File: config.mk
export PLATFORM = asap7
export DESIGN_NAME = fetch_sequencer_flat
export DESIGN_NICKNAME = d
export VERILOG_FILES = /design/src/rtl/fetch_sequencer_pkg.sv /design/src/rtl/fetch_sequencer_if.sv /design/src/rtl/fetch_buf.sv /design/src/rtl/fetch_sequencer.sv /design/src/flat_wrapper.sv
export SDC_FILE = /design/constraint.sdc
export NUM_CORES = 1
export LEC_CHECK = 0
export ABC_AREA = 1
export BUFFER_PORTS_ARGS = -buffer_cell BUFx2_ASAP7_75t_R
export CELL_PAD_IN_SITES_DETAIL_PLACEMENT = 0
export CELL_PAD_IN_SITES_GLOBAL_PLACEMENT = 2
export CORE_ASPECT_RATIO = 1.5
export CORE_MARGIN = 0.5
export CORE_UTILIZATION = 40
export CORNER = TC
export CTS_BUF_LIST = BUFx2_ASAP7_75t_R
export DETAILED_ROUTE_END_ITERATION = 7
export HOLD_SLACK_MARGIN = 3.0
export PLACE_DENSITY_LB_ADDON = 0.2
export SLEW_MARGIN = 30
export SYNTH_ARGS = -nofsm -noshare
export SYNTH_HDL_FRONTEND = slang
export SYNTH_SLANG_ARGS = --single-unit
File: constraint.sdc
# times in ps, capacitances in fF
create_clock -name i_clk -period 350 [get_ports i_clk]
set_input_delay 52.5 -clock i_clk [delete_from_list [all_inputs] [get_ports i_clk]]
set_output_delay 52.5 -clock i_clk [all_outputs]
set_load 2 [all_outputs]
File: src/rtl/fetch_sequencer_pkg.sv
// Shared CPU fetch definitions: widths, default parameters and fetch FSM states.
package fetch_sequencer_pkg;

   localparam int PC_W   = 12;
   localparam int INST_W = 16;
   localparam int BUF_W  = PC_W + INST_W;

   localparam logic [PC_W-1:0]   DEF_RESET_PC  = 12'h000;
   localparam logic [INST_W-1:0] DEF_HALT_WORD = 16'h0000;

   typedef enum logic [1:0] {
      IDLE = 2'd0,
      RUN  = 2'd1,
      HALT = 2'd2
   } fetch_state_t;

endpackage

File: src/rtl/fetch_sequencer_if.sv
// Fetch-side bundle: instruction-memory read port, redirect strobe and instruction stream.
interface fetch_sequencer_if;
   import fetch_sequencer_pkg::*;

   logic [PC_W-1:0]   o_pc;
   logic              o_mem_en;
   logic [INST_W-1:0] i_mem_inst;
   logic              i_redirect;
   logic [PC_W-1:0]   i_redirect_pc;
   logic [INST_W-1:0] o_inst;
   logic [PC_W-1:0]   o_inst_pc;
   logic              o_inst_valid;
   logic              i_inst_ready;
   logic              o_halt;

   modport master (
      output o_pc, o_mem_en, o_inst, o_inst_pc, o_inst_valid, o_halt,
      input  i_mem_inst, i_redirect, i_redirect_pc, i_inst_ready
   );

   modport slave (
      input  o_pc, o_mem_en, o_inst, o_inst_pc, o_inst_valid, o_halt,
      output i_mem_inst, i_redirect, i_redirect_pc, i_inst_ready
   );

endinterface

File: src/rtl/fetch_buf.sv
// Two-entry instruction buffer holding {pc, inst}; flush empties it in one edge.
module fetch_buf
   import fetch_sequencer_pkg::*;
#(
   parameter int W = BUF_W
) (
   input  logic         i_clk,
   input  logic         i_reset,
   input  logic         i_flush,
   input  logic         i_enq,
   input  logic [W-1:0] i_enq_data,
   input  logic         i_deq,
   output logic [W-1:0] o_head,
   output logic         o_valid,
   output logic [1:0]   o_count
);

   logic [W-1:0] slot [2];
   logic         wr_ptr;
   logic         rd_ptr;
   logic [1:0]   count;

   always_ff @(posedge i_clk or negedge i_reset) begin
      if (!i_reset) begin
         slot[0] <= '0;
         slot[1] <= '0;
         wr_ptr  <= 1'b0;
         rd_ptr  <= 1'b0;
         count   <= 2'd0;
      end else if (i_flush) begin
         wr_ptr <= 1'b0;
         rd_ptr <= 1'b0;
         count  <= 2'd0;
      end else begin
         if (i_enq) begin
            slot[wr_ptr] <= i_enq_data;
            wr_ptr       <= ~wr_ptr;
         end
         if (i_deq) rd_ptr <= ~rd_ptr;
         count <= count + {1'b0, i_enq} - {1'b0, i_deq};
      end
   end

   assign o_head  = slot[rd_ptr];
   assign o_valid = (count != 2'd0);
   assign o_count = count;

endmodule

File: src/rtl/fetch_sequencer.sv
// Instruction fetch sequencer: keeps a 2-deep buffer topped up from a 1-cycle memory,
// handles redirects and stops on the HALT word.
module fetch_sequencer
   import fetch_sequencer_pkg::*;
#(
   parameter logic [PC_W-1:0]   RESET_PC  = DEF_RESET_PC,
   parameter logic [INST_W-1:0] HALT_WORD = DEF_HALT_WORD
) (
   input  logic               i_clk,
   input  logic               i_reset,
   fetch_sequencer_if.master  bus
);

   fetch_state_t     state, state_nxt;
   logic [PC_W-1:0]  pc;
   logic [PC_W-1:0]  pc_p1;
   logic             vld_p1;
   logic             stale_p1;
   logic             live_p1;
   logic             mem_en;
   logic             enq;
   logic             deq;
   logic             halt_hit;
   logic [1:0]       count;
   logic [1:0]       occ;
   logic             buf_valid;
   logic [BUF_W-1:0] head;

   assign live_p1  = vld_p1 & ~stale_p1;
   assign deq      = buf_valid & bus.i_inst_ready;
   assign enq      = live_p1 & ~bus.i_redirect;
   assign halt_hit = enq & (bus.i_mem_inst == HALT_WORD);
   assign occ      = count + {1'b0, live_p1} - {1'b0, deq};

   always_comb begin
      state_nxt = state;
      mem_en    = 1'b0;
      case (state)
         IDLE: state_nxt = RUN;
         RUN: begin
            mem_en = (occ < 2'd2);
            if (halt_hit) state_nxt = HALT;
         end
         HALT:    state_nxt = HALT;
         default: state_nxt = IDLE;
      endcase
      if (bus.i_redirect) begin
         state_nxt = RUN;
         mem_en    = 1'b0;
      end
   end

   // issue stage -> response stage
   always_ff @(posedge i_clk or negedge i_reset) begin
      if (!i_reset) begin
         state    <= IDLE;
         pc       <= RESET_PC;
         vld_p1   <= 1'b0;
         stale_p1 <= 1'b0;
      end else begin
         state <= state_nxt;
         if (bus.i_redirect) begin
            pc       <= bus.i_redirect_pc;
            vld_p1   <= 1'b0;
            stale_p1 <= 1'b1;
         end else begin
            vld_p1 <= mem_en;
            // the read issued alongside the HALT word must never reach the buffer
            stale_p1 <= halt_hit;
            if (mem_en) pc <= pc + PC_W'(1);
         end
      end
   end

   always_ff @(posedge i_clk) begin
      if (mem_en) pc_p1 <= pc;
   end

   fetch_buf #(.W(BUF_W)) u_buf (
      .i_clk      (i_clk),
      .i_reset    (i_reset),
      .i_flush    (bus.i_redirect),
      .i_enq      (enq),
      .i_enq_data ({pc_p1, bus.i_mem_inst}),
      .i_deq      (deq),
      .o_head     (head),
      .o_valid    (buf_valid),
      .o_count    (count)
   );

   assign bus.o_pc         = pc;
   assign bus.o_mem_en     = mem_en;
   assign bus.o_inst       = head[INST_W-1:0];
   assign bus.o_inst_pc    = head[BUF_W-1:INST_W];
   assign bus.o_inst_valid = buf_valid;
   assign bus.o_halt       = (state == HALT) && (count == 2'd0);

endmodule
File: src/flat_wrapper.sv
// flat-port wrapper written by rule: the top's interface ports become plain ports
module fetch_sequencer_flat import fetch_sequencer_pkg::*;
#(
   parameter logic [PC_W-1:0]   RESET_PC  = DEF_RESET_PC,
   parameter logic [INST_W-1:0] HALT_WORD = DEF_HALT_WORD
)
  (i_clk, i_reset, bus_o_pc, bus_o_mem_en, bus_o_inst, bus_o_inst_pc, bus_o_inst_valid, bus_o_halt, bus_i_mem_inst, bus_i_redirect, bus_i_redirect_pc, bus_i_inst_ready);
  fetch_sequencer_if bus_i ();
  input  logic i_clk;
  input  logic i_reset;
  output wire logic [$bits(bus_i.o_pc)-1:0] bus_o_pc;
  output wire logic [$bits(bus_i.o_mem_en)-1:0] bus_o_mem_en;
  output wire logic [$bits(bus_i.o_inst)-1:0] bus_o_inst;
  output wire logic [$bits(bus_i.o_inst_pc)-1:0] bus_o_inst_pc;
  output wire logic [$bits(bus_i.o_inst_valid)-1:0] bus_o_inst_valid;
  output wire logic [$bits(bus_i.o_halt)-1:0] bus_o_halt;
  input wire logic [$bits(bus_i.i_mem_inst)-1:0] bus_i_mem_inst;
  input wire logic [$bits(bus_i.i_redirect)-1:0] bus_i_redirect;
  input wire logic [$bits(bus_i.i_redirect_pc)-1:0] bus_i_redirect_pc;
  input wire logic [$bits(bus_i.i_inst_ready)-1:0] bus_i_inst_ready;
  assign bus_o_pc = bus_i.o_pc;
  assign bus_o_mem_en = bus_i.o_mem_en;
  assign bus_o_inst = bus_i.o_inst;
  assign bus_o_inst_pc = bus_i.o_inst_pc;
  assign bus_o_inst_valid = bus_i.o_inst_valid;
  assign bus_o_halt = bus_i.o_halt;
  assign bus_i.i_mem_inst = bus_i_mem_inst;
  assign bus_i.i_redirect = bus_i_redirect;
  assign bus_i.i_redirect_pc = bus_i_redirect_pc;
  assign bus_i.i_inst_ready = bus_i_inst_ready;
  fetch_sequencer #(.RESET_PC(RESET_PC), .HALT_WORD(HALT_WORD)) u_core (.i_clk(i_clk), .i_reset(i_reset), .bus(bus_i));
endmodule
After elaboration in Yosys (flattened, before gate mapping). Cells that the tools add are included.

Flip-flop bits (word level): 88. Memory bits (read-only): 0. Latch bits: 0. Logic and storage cells: 62. Memory bits (writable): 0. Memories: 0. Input bits: 32. Output and inout bits: 43.

Shift-type cells: 0. Div/mod/pow operators: 0. Muxes and demuxes: 20. Reduce and logical (&&, ||, !) cells: 10. Magnitude comparators: 4. Eq/ne operators: 3. $add $sub $neg: 5. Bitwise operators: 10. $mul: 0.

Operator list (number): 2-to-1 mux 28 bit (4); bitwise mux 56 bit (1); demux 28 bit (select 1 bit) (1); 2-to-1 mux 12 bit (2); zero test 16 bit (1); adder 12 x 1 -> 12 bit, second input constant (1); 2-to-1 mux 1 bit (8); nonzero test 2 bit (4); 2-to-1 mux 2 bit (3); case mux 2 bit (3 select lines) (1); adder 2 x 1 -> 2 bit (2); AND 1 bit (4); >= comparator 2 bit, second input constant (2); zero test 2 bit (2); inverter 1 bit (4); inverter 1 -> 2 bit (2); subtractor 2 x 1 -> 2 bit (2); inequality test 3 x 2 -> 1 bit, second input constant (1); == test 2 x 1 -> 1 bit, second input constant (1); == test 2 bit, second input constant (1); logical AND 1 bit (2); less-than comparator 2 x 1 -> 1 bit, second input constant (1); less-than comparator 2 bit, second input constant (1); AND reduction 2 bit (1).

Logic depth before layout (Yosys ltp). Gate-level depths: netlist of run 1.

Depth after elaboration: 9. Depth in mapped cells: 8. Mapped depth without buffers: 7.

Hierarchy. A second synthesis of run 1 with hierarchy kept.

Cell total of the unflattened synthesis: 494. Area, all modules: 74.766 sq um.

By module, submodules not included: fetch_buf (area each 44.921 sq um, sequential area each 22.745 sq um, instances 1, cells each 273); fetch_sequencer (area each 29.845 sq um, sequential area each 9.564 sq um, instances 1, cells each 221).

Worst setup path after synthesis of run 1. Ideal clock, no wire load.

Kind: register to output. Start point: register u_core.stale_p1. End point: output port bus_o_mem_en. Slack: 92.5 ps. Stages on the path, launching flop included: 7. Arrival: 205.0 ps. Cell sequence: DFFASRHQNx1 -> INVx2 -> NOR2x2 -> AND2x2 -> OAI21x1 -> AND2x6 -> BUFx3.

Word-level cells in the longest chain between the ends: 7.

RTL lines: from (decl) (RTL line fetch_sequencer.sv:18) `logic stale_p1;`; from (signal assigned) (RTL line fetch_sequencer.sv:69) `stale_p1 <= halt_hit;`; inverter 1 bit (RTL line fetch_sequencer.sv:29) `assign live_p1 = vld_p1 & ~stale_p1;`; AND 1 bit (RTL line fetch_sequencer.sv:29); adder 2 x 1 -> 2 bit (RTL line fetch_sequencer.sv:33) `assign occ = count + {1'b0, live_p1} - {1'b0, deq};`; subtractor 2 x 1 -> 2 bit (RTL line fetch_sequencer.sv:33); less-than comparator 2 bit (RTL line fetch_sequencer.sv:41) `mem_en = (occ < 2'd2);`; 2-to-1 mux 1 bit (RTL line fetch_sequencer.sv:38) `case (state)`; 2-to-1 mux 1 bit (RTL line fetch_sequencer.sv:47) `if (bus.i_redirect) begin`; to (decl) (RTL line flat_wrapper.sv:12) `output wire logic [$bits(bus_i.o_mem_en)-1:0] bus_o_mem_en;`.

Every way passes these cells.

Worst setup path after layout of run 1. Same ends and word-level chain as after synthesis.

==> results.md, run 1 <==
- The startpoint of the worst-slack reg-to-reg timing path is u_core.stale_p1$_DFF_PN0_.
- Clock-pin slew was measured on the worst setup and hold paths at 43 ps.
- The share of the yosys chip area belonging to registers is 48.7%.
- The completed layout was analyzed and its total power is around 0.0011 W.
- The count of TritonRoute iterations in the first routing pass is 3.
- After detailed routing, the total wire length is about 1200 um.
- STA puts the critical path data required time at 298 ps.
- The minimum period implied by the final worst setup slack is roughly 330 ps.
- The clock sink count is 88.
- The worst reg2reg path endpoint is u_core.bus.o_pc[2]$_DFFE_PN0P_.
- The M4 wire length is about 63 um.
- Setup repair after global routing left no endpoint under its margin.
- The floorplan has 58 rows.
- The largest total area in the synthesized netlist belongs to DFFASRHQNx1.
- The antenna diode count is 0.
- The top-level port count is 75.
- The aggregate negative setup slack is 0 ps.
- In this run the tool buffered the top-level ports with 74 buffer cells.
- The total leakage power is roughly 52 nW.
- The CTS tree is done.
- The gate count after technology mapping is around 450.
- Synthesis inferred around 90 register bits.
- Across the run, the number of max-cap violations was 0.
- Clock tree synthesis inserted a total of 9 buffers.
- The average via count per standard cell is 5.77.
- The worst hold path belongs to the class input pin to asynchronous set/reset pin.
- The vertical die dimension is 16.8 um.
- Entering global routing, the biggest net connects 55 pins.
- Counting distinct cell types in the post-synthesis netlist gives 25.
- The net count of the finished layout is 656.
- The final antenna-violating net count is 0.
- In this run the tightest slew margin relative to its limit is between 60 and 70%.
- After detailed placement, the total cell area comes to 77.5 sq um.
- STA classifies the critical path startpoint as a flip-flop.
- The highest achievable clock rate is 3060 MHz.
- Once layout is done, the placed cells without fillers occupy about 81 sq um.
- The start point of the critical path is u_core.stale_p1$_DFF_PN0_.
- For flop-to-flop paths, the worst setup slack is 50 ps.
- The cell depth of the worst flop-to-flop path is 9.
- The final routed DRC violation total is 0.
- Once the floorplan was initialized, standard cells occupied 40.6% of the core.
- At the end of routability-driven placement, the weighted congestion stood at 0.503.
- The number of max-slew violations in the final report came to 0.
- For this block, the initial DRC count from the detailed router was 88.
- The final clock period utilization by the worst path is 93.3%.
- The width of the chip is 11.5 um.
- For the pin with the worst max-slew slack, the measured transition is 113 ps.
- The detailed-route wire length per cell is 1.61 um.
- The routed layout has 4,300 vias.
- The wire length on M2 is 473 um.
- The count of yosys warnings during synthesis is 1.
- The number of fill cells is roughly 900.
- The flow ran to the end, and the final reports show no timing, DRC or antenna violations.
- Global routing used roughly 7.9% of the available tracks.
- By area the synthesized netlist is led by DFFASRHQNx1, NOR2x1, AOI21x1.
- The post-route netlist has 30.8% of its cells at a drive strength greater than 1.
- In this run the power density over the cells is around 13,000 mW/mm^2.
- The critical path capture point type is an output port.
- The count of final hold-check violations is 0.
- The longest clock path from root to sink contains 2 buffers.
- The critical path class is flip-flop to output port.
- The arrival time reported for the critical path endpoint is 274 ps.
- The maximum vdd drop is a little over 4 mV.
- Across the routed clock network, the largest skew measured is 7.45 ps.
- The floorplan step defined a core boundary enclosing about 160 sq um.
- In the detailed route, the total length drawn on M3 is about 630 um.
- The area growth from synthesis to layout is 21.5%.
- The source-to-sink clock delay at the later pin of the worst-skew pair is 67 ps.
- The CTS H-tree depth is 3.
- The global-route wire length before repair is between 2000 and 2500 um.
- The wire-length estimate of the detail-placed layout is 814 um.
- Each instance of the synthesized netlist takes up on average 0.146 sq um.
- The number of global-route vias before repair is 4,269.
- Along the worst path, the maximum fanout reaches 5.
- The floorplan step defined a die boundary enclosing 193 sq um.
- The final count of negative-setup-slack endpoints is 0.
- The endpoint of the most critical setup path is bus_o_mem_en.
- The top cell type by area accounts for a little over two fifths of the synthesized area.
- After synthesis the cells add up to 66.3 sq um.
- The total congestion overflow is 0.
- The CTS root buffer is BUFx2.
- The top layer used by detailed routing is M5.
==> cell usage in the layout, fill, tap and decap left out, types with 2 or more instances in the layout <==
cell type,instances
AND2x2,45
AND3x1,4
AO21x1,60
AOI21x1,50
BUFx2,101
BUFx3,10
BUFx6f,6
DFFASRHQNx1,76
DFFHQNx1,12
INVx1,22
INVx2,11
INVx4,3
NAND2x1,39
NAND2x2,5
NAND3x1,2
NOR2x1,71
NOR2x2,3
OAI21x1,18
OR4x1,4
TIEHIx1,76
XOR2x2,6
==> final cells by class <==
type / instances / area (sq um) / share of cell area, %
tie: 76 / 3.32 / 4.13
sequential: 88 / 32.3 / 40.1
timing repair buffer: 108 / 8.46 / 10.5
inverter: 30 / 1.46 / 1.81
tap: 116 / 3.38 / 4.20
multi-input combinational: 311 / 30.5 / 37.8
clock inverter: 7 / 0.481 / 0.597
clock buffer: 9 / 0.656 / 0.815
==> cells in the mapped netlist <==
cell type and n:
NAND3x1 2, AND4x1 1, AOI21x1 50, OAI21x1 18
INVx2 7, BUFx2 15, OR4x1 4, TIEHIx1 1
AND2x6 1, AO21x1 60, BUFx6f 3, INVx3 1
AND3x1 4, NAND2x1 39, XOR2x2 6, AND2x2 45
INVx1 22, NOR2x2 3, NAND2x2 5, OA21x2 1
NOR2x1 71, DFFASRHQNx1 76, BUFx3 6, BUFx4f 1
DFFHQNx1 12
==> per-layer routing <==
metal  vias up  global-route usage [%]
M6           0                       0
M1        1719                       -
M7           -                       0
M2        2383                    17.5
M4          40                    2.07
M5           0                    1.99
M3         158                    17.2
==> worst min path at each step <==
| stage | depth (start not counted) | slack [ps] | start | endpoint |
|---|---|---|---|---|
| floorplan | 0 | 31 | i_reset | u_core.bus.o_pc[0]$_DFFE_PN0P_ |
| global placement | 1 | 52 | u_core.pc_p1[9]$_DFFE_PP_ | u_core.pc_p1[9]$_DFFE_PP_ |
| detailed placement | 1 | 52 | u_core.pc_p1[9]$_DFFE_PP_ | u_core.pc_p1[9]$_DFFE_PP_ |
| CTS | 3 | 4 | bus_i_redirect | u_core.stale_p1$_DFF_PN0_ |
| global route | 4 | 3 | bus_i_redirect_pc[11] | u_core.bus.o_pc[11]$_DFFE_PN0P_ |
| finish | 2 | 9 | i_reset | u_core.state[0]$_DFFE_PN0P_ |
==> power by group <==
part           internal (W)  leakage [nW]  total, W  switching, W
Clock             0.0000329          1.10  0.000136      0.000103
Sequential         0.000430          16.4  0.000515     0.0000847
Combinational      0.000226          34.1  0.000433      0.000207
==> through the flow <==
stage	instances	util [%]	hold WS (ps)	worst slack, ps
2_1_floorplan	529	-	31.3	92.5
3_3_place_gp	705	47.5	51.6	75.0
3_5_place_dp	705	47.5	52.1	71.0
4_1_cts	740	49.1	4.00	6.93
5_1_grt	745	49.3	3.21	7.68
6_report	745	49.3	8.64	23.5
==> timing repair <==
item | 4_1_cts | 5_1_grt
pin swaps | 0 | 1
endpoints found under the setup margin | 1 | 1
hold buffers | 17 | 1
endpoints found under the hold margin | 54 | 1
cloned | 1 | 0
gates resized for setup | 0 | 0
setup buffers | 1 | 4
==> worst max-delay path, stage by stage, from the launching register on <==
cell and delay [ps]:
DFFASRHQNx1 75, INVx2 16, NOR2x2 17, AND2x2 26, OAI21x1 21, AND2x6 31, BUFx2 21
==> flip-flops by register name (all words and copies together), names as in the netlist <==
| register | cells |
|---|---|
| u_core.u_buf.slot | 56 |
| u_core.bus.o_pc | 12 |
| u_core.pc_p1 | 12 |
| u_core.state | 2 |
| u_core.u_buf.o_count | 2 |
| u_core.stale_p1 | 1 |
| u_core.u_buf.rd_ptr | 1 |
| u_core.u_buf.wr_ptr | 1 |
| u_core.vld_p1 | 1 |
==> kinds of logic (layout without fill, tap and decap cells) <==
family	Yosys count	in the layout	share of synthesized area [%]
AO/OA/AOI/OAI	129	129	20.0
XOR/XNOR	6	6	1.45
buffers and inverters	55	154	5.45
flip-flops	88	88	48.7
other	1	76	0.0660
AND/OR/NAND/NOR	175	176	24.3
Power figures use the tool's default switching activity.
==> inputs of run 2 (changes only) <==
--- a/config.mk
+++ b/config.mk
@@ -13,3 +13,3 @@
 export CORE_MARGIN = 0.5
-export CORE_UTILIZATION = 40
+export CORE_UTILIZATION = 36
 export CORNER = TC
@@ -23 +23,2 @@
 export SYNTH_SLANG_ARGS = --single-unit
+export TNS_END_PERCENT = 10
==> constraint.sdc (replaced) <==
# times in ps, capacitances in fF
create_clock -name i_clk -period 280 [get_ports i_clk]
set_input_delay 42 -clock i_clk [delete_from_list [all_inputs] [get_ports i_clk]]
set_output_delay 42 -clock i_clk [all_outputs]
set_load 1 [all_outputs]
==> run 2 against run 1 <==
The flow now finishes with violations (setup timing). Worst setup slack got worse by 41 ps. Global-route usage fell by 0.51 points. Cell count rose by 6.0%. Critical endpoint unchanged.
==> results.md, run 2 (synthesis gave the netlist of run 1 again) <==
- The count of final hold-check violations came to 0.
- The first global-routing pass estimated 2040 um of wire.
- Summed over all nets, wire length on M4 after detailed routing comes to 73 um.
- The start point of the critical path is u_core.stale_p1$_DFF_PN0_.
- The final setup skew is 7.09 ps.
- Setup violations remaining at the end of the flow were counted as 33.
- The max-slew headroom at the worst pin is 74.0%.
- The die covers 213 sq um.
- Total power for the finished layout comes to 0.00136 W.
- In this run, CTS created clock tree buffers numbering 9.
- The critical path is of the flip-flop to output port type.
- In this run the critical register-to-register path is launched from u_core.stale_p1$_DFF_PN0_.
- The core area is ~180 sq um.
- The minimum period implied by the final worst setup slack is 297 ps.
- More flip-flops sit in one register than any other, and that register is u_core.u_buf.slot.
- The source-to-sink clock delay at the later pin of the worst-skew pair is 68 ps.
- The number of global-route vias before repair is 4,248.
- The routed wire length is 1260 um.
- The routed layout has roughly 4,400 vias.
- Once layout is complete, the cells apart from fillers number 790.
- The number of I/O port buffers is 74.
- For the worst setup path, the data arrival time is 255 ps.
- The startpoint type of the worst setup path is a flip-flop.
- The worst path setup slack after routing is -17.4 ps.
- Leaving out fill and tap cells, the most frequent cell in the layout is BUFx2.
- Clock-pin slew was measured on the worst setup and hold paths at 41 ps.
- The number of cells in the design after placement is a little over 700.
- TritonCTS built the clock tree.
- The number of max-slew violations in the final report is 0.
- The cell sitting at the root of the clock tree is a BUFx2.
- The clock tree synthesis step divided the H-tree into 3 levels.
- The endpoint required time on the critical path is 238 ps.
- Setup repair after global routing could not meet its margin everywhere.
- The aggregate negative setup slack is -193 ps.
- The wire-length estimate of the detail-placed layout is 850 um.
- For this run, the top clock speed supported by timing is ~3400 MHz.
- The worst reg2reg path endpoint is u_core.pc_p1[3]$_DFFE_PP_.
- For flop-to-flop paths, the worst setup slack is -13 ps.
- The startpoint identified for the worst hold timing path is bus_i_mem_inst[13].
- The initial standard-cell utilization of the core is 36.5%.
- In the layout the commonest cells are BUFx2, DFFASRHQNx1, TIEHIx1.
- The clock sink count is slightly below 90.
- Entering global routing, the biggest net connects 57 pins.
- Using the TritonRoute via totals, the vias-per-cell ratio works out to 5.55.
- The wire length on M2 is approximately 480 um.
- The placer's final routability congestion estimate is 0.495.
- The final routed DRC violation total is 0.
- The hold-critical path depth is 3.
- The worst hold path terminates at u_core.u_buf.slot[13]$_DFFE_PN0P_.
- For the worst flop-to-flop path, the logic depth is 9.
- The total overflow left after global routing is 0.
- For this block, the initial DRC count from the detailed router was 80.
- After detailed routing, the average wire length per cell comes to 1.59 um.
- Across the run, the number of max-cap violations was 0.
- The number of flip-flops in the largest register is 56.
- After detailed routing, the M3 layer carries 672 um of wire.
- The net count of the finished layout is 695.
- The power per standard cell area is 16,000 mW/mm^2.
- The final clock period utilization by the worst path is 106%.
- Pin placement for this block handled between 70 and 80 I/O pins.
- The die is 12.1 um wide.
- The repair_antennas step left the layout with diodes totalling 0.
- The area overhead of the layout relative to synthesis is 27.9%.
- Across the VDD grid, the largest voltage drop is ~6.7 mV.
- The count of TritonRoute iterations in the first routing pass is 3.
- The worst setup path is captured at an output port.
- The clock passes through at most 2 buffers.
- The layout cell share with drive strength beyond 1 is 35.0%.
- The worst min-delay path class is input pin to flip-flop.
- Summed over all cells, the static leakage comes to 57.9 nW.
- In this run the remaining antenna-violating nets after routing total 0.
- The final reports fail on setup timing.
- Measured along the y axis, the die boundary spans about 18 um.
- The critical-path maximum fanout is 5.
- The count of standard-cell rows is 61.
- The run finished, with violations left.
- The global routing usage summed across all routing layers is 7.44%.
- At the pin with the least slew margin, the transition time is ~83 ps.
## run 2: metrics by stage
stage | utilization, % | cell area [sq um] | setup slack (ps) | hold slack [ps]
floorplan | - | 69.6 | 24.7 | 20.8
global placement | 43.2 | 78.5 | 14.4 | 51.7
detailed placement | 43.2 | 78.5 | 13.0 | 51.9
CTS | 45.7 | 83.0 | -23.8 | 3.08
global route | 46.7 | 84.8 | -34.1 | 3.23
finish | 46.7 | 84.8 | -17.4 | 7.64
## run 2: how the worst max path moves through the flow
stage                                                end
after detailed placement       u_core.pc_p1[3]$_DFFE_PP_
after CTS                                   bus_o_mem_en
after floorplan           u_core.bus.o_pc[7]$_DFFE_PN0P_
after global routing                        bus_o_mem_en
final                                       bus_o_mem_en
after global placement         u_core.pc_p1[2]$_DFFE_PP_
## run 2: metal layers
metal | track usage, % | part of all wire, % | up-vias
M6 | 0 | 0 | 0
M2 | 16.1 | 38 | 2384
M4 | 1.93 | 5.8 | 48
M5 | 2.16 | 2.6 | 0
M1 | - | - | 1796
M7 | 0 | 0 | -
M3 | 16.0 | 53 | 157
## run 2: final cells by class
cell class                      count  area (sq um)
Tie cell                           76          3.32
Tap cell                          122          3.56
Clock buffer                       12         0.875
Fill cell                         977          96.6
Timing Repair Buffer              148          12.5
Sequential cell                    88          32.3
Clock inverter                      4         0.277
Multi-Input combinational cell    310          30.4
Inverter                           30          1.50
## run 2: power breakdown
group / internal, W / switching (W) / total, W
Clock: 0.0000477 / 0.000121 / 0.000169
Sequential: 0.000538 / 0.000106 / 0.000645
Combinational: 0.000307 / 0.000239 / 0.000546
## run 2: what timing repair did
item,CTS,global route
setup buffers,4,2
pin swaps,4,1
endpoints found under the hold margin,62,24
gates cloned,1,2
setup endpoints to repair,29,46
hold buffers,33,14
gates resized for setup,19,17
## run 2: critical path, cell delays in order, from the launching register on
cell,delay [ps]
DFFASRHQNx1,73
INVx2,16
NOR2x2,16
AND2x2,25
OAI21x1,15
AND2x6,27
BUFx6f,16
==> inputs of run 3 (changes only) <==
- BUFFER_PORTS_ARGS: -buffer_cell BUFx2_ASAP7_75t_R -> not set
- CORE_UTILIZATION: 36 -> 39
- DONT_BUFFER_PORTS: not set -> 1
==> run 3 against run 2 <==
The run still ends with setup timing unresolved. Sequential power is essentially flat. Final area shrank 0.43%. Combinational power shrank 7.5%. Largest cell class unchanged. Largest power group unchanged.
==> results.md, run 3 (synthesis gave the netlist of run 1 again) <==
- The flow ran to the end, but the final reports show violations.
- The checks that failed: setup timing.
- The detailed router finished its first iteration with 66 violations.
- The initial utilization of the core area, before any placement, comes to 40.0%.
- From left edge to right edge, the die measures 11.6 um.
- The critical path class is flip-flop to flip-flop.
- Once detail routing completed, the nets flagged for antenna violations numbered 0.
- The CTS H-tree depth is 3.
- The net count of the finished layout is approximately 700.
- The core region is 166 sq um.
- The number of max-capacitance violations reported is 0.
- Static timing analysis puts the maximum clock frequency at 3460 MHz.
- The count of final hold-check violations was 0.
- Global routing used 8.82% of the available tracks across all layers.
- The register with the most flip-flops in the layout has 56 of them.
- The total number of vias is 4,606.
- The register with the most flip-flops is u_core.u_buf.slot.
- The post-route netlist has between 30% and 40% of its cells at a drive strength greater than 1.
- For the pin with the worst max-slew slack, the measured transition is 98.7 ps.
- The estimated wirelength of the detail-placed design is just under 800 um.
- The first global-routing pass estimated 2210 um of wire.
- The number of max-slew violations in the final report is 0.
- The total length of routed M3 wires is ~760 um.
- During placement, the flow inserted port buffers numbering 0.
- The library cells used most frequently in the layout, excluding fill and tap cells, are BUFx2, DFFASRHQNx1, TIEHIx1.
- Dividing total power by cell area gives a power density of 15,600 mW/mm^2.
- The top-level port count is 75.
- The M4 wire length is roughly 92 um.
- The CTS tree is done.
- In the routed design, unresolved DRC markers number 0.
- The TritonCTS buffer count is 9.
- The final setup skew is ~6.5 ps.
- The clock reaches the later pin of the worst-skew pair after around 68 ps.
- The total chip power is between 0.001 and 0.0015 W.
- Summed over all layers, the global routing overflow is 0.
- The clock sink count is 88.
- The cell sitting at the root of the clock tree is a BUFx2.
- The tightest min-delay check is of the input pin to flip-flop type.
- Row generation in the floorplan step produced 58 rows.
- The wire length on M2 is between 400 and 500 um.
- In the routed layout, each cell is associated on average with a via count of 5.88.
- The max-slew headroom at the worst pin is 69.2%.
- The minimum period implied by the final worst setup slack is 289 ps.
- In this run the vertical extent of the chip is 17.0 um.
- Clock-pin slew was measured on the worst setup and hold paths at 42 ps.
- Setup total negative slack on the finished layout was measured at -34.4 ps.
- The routed wire length is 1380 um.
- Counting tap cells, the placed design contains a total of 630 instances.
- The worst hold path passes through 3 cells.
- The area growth from synthesis to layout is 27.4%.
- The number of fill cells is 934.
- Setup violations remaining at the end of the flow were counted as 7.
- The die area is between 150 and 200 sq um.
- The number of global-route vias before repair is 4,496.
- The worst path setup slack after routing is -8.76 ps.
- The worst setup path is launched from a flip-flop.
- Setup repair after global routing could not meet its margin everywhere.
- The largest net degree at the start of global routing is 58.
- The count of cells in the finished layout, fillers not included, comes to 783.
- After layout, the worst path uses 103% of the clock period.
- In this run the deepest clock path goes through 2 buffers.
- The maximum vdd drop is 4.70 mV.
- The analysis attributes to cell leakage a power of 58.1 nW.
- The endpoint required time on the critical path is 348 ps.
- Along the worst path, the maximum fanout reaches 44.
- The worst register-to-register path has a depth of 9.
- 0 antenna diodes ended up in the layout.
- The count of TritonRoute iterations in the first routing pass is 2.
- Leaving out fill and tap cells, the most frequent cell in the layout is BUFx2.
- The congestion estimate from routability-driven global placement came to 0.495.
- The worst setup path is captured at a flip-flop.
- After detailed routing, the average wire length per cell comes to 1.77 um.
- The arrival time reported for the critical path endpoint is 357 ps.
- The worst slack at placement is 15.6 ps.
==> run 3: cell types whose count changed in the layout (fill, tap and decap cells not counted), moves of 2 or more <==
| cell | before | now |
|---|---|---|
| AND2x4 | 2 | 4 |
| BUFx8 | 0 | 2 |
| BUFx3 | 29 | 20 |
| BUFx2 | 117 | 123 |
| BUFx6f | 11 | 6 |
==> run 3: final timing paths <==
check,startpoint,to,slack (ps)
max,u_core.stale_p1$_DFF_PN0_,u_core.u_buf.slot[40]$_DFFE_PN0P_,-9
min,bus_i_redirect,u_core.u_buf.o_count[1]$_DFF_PN0_,11
max reg2reg,u_core.stale_p1$_DFF_PN0_,u_core.u_buf.slot[40]$_DFFE_PN0P_,-9
min reg2reg,u_core.pc_p1[2]$_DFFE_PP_,u_core.pc_p1[2]$_DFFE_PP_,50
max in group asynchronous,i_reset,u_core.bus.o_pc[1]$_DFFE_PN0P_,179
min in group asynchronous,i_reset,u_core.u_buf.slot[10]$_DFFE_PN0P_,14
==> run 3: cell type report <==
type	instances	area, sq um	share of cell area (%)
Tap cell	116	3.38	4.01
Tie cell	76	3.32	3.94
Clock inverter	6	0.437	0.518
Inverter	30	1.49	1.76
Timing Repair Buffer	145	12.0	14.2
Clock buffer	9	0.656	0.777
Sequential cell	88	32.3	38.3
Multi-Input combinational cell	313	30.8	36.5
==> run 3: critical path, stage by stage (launching register included) <==
cell,delay (ps)
DFFASRHQNx1,70
INVx2,13
NOR2x2,15
BUFx3,20
BUFx3,18
AND3x1,30
BUFx6f,37
NOR2x1,22
AO21x1,25
BUFx2,19
==> run 3: stage by stage <==
step	hold slack [ps]	instance area (sq um)	utilization, %
2_1_floorplan	20.8	69.6	-
3_3_place_gp	22.2	72.0	43.4
3_5_place_dp	22.2	72.0	43.4
4_1_cts	3.28	82.6	49.8
5_1_grt	5.41	84.4	50.9
6_report	11.4	84.4	50.9
==> run 3: repair_timing <==
action / CTS / global route
pin swaps: 4 / 3
cloned: 3 / 0
hold buffers: 108 / 8
endpoints found under the hold margin: 127 / 7
endpoints found under the setup margin: 29 / 42
setup buffers: 10 / 10
==> run 3: routing by layer <==
layer | share of wire, % | global-route usage (%)
M2 | 36 | 18.3
M3 | 55 | 19.9
M4 | 6.7 | 2.23
M5 | 2.5 | 2.32
M6 | 0 | 0
M7 | 0 | 0
==> run 3: where the power goes <==
group	switching (W)	internal, W	total, W
combinational	0.000233	0.000273	0.000505
clock	0.000127	0.0000411	0.000168
sequential	0.000106	0.000538	0.000644
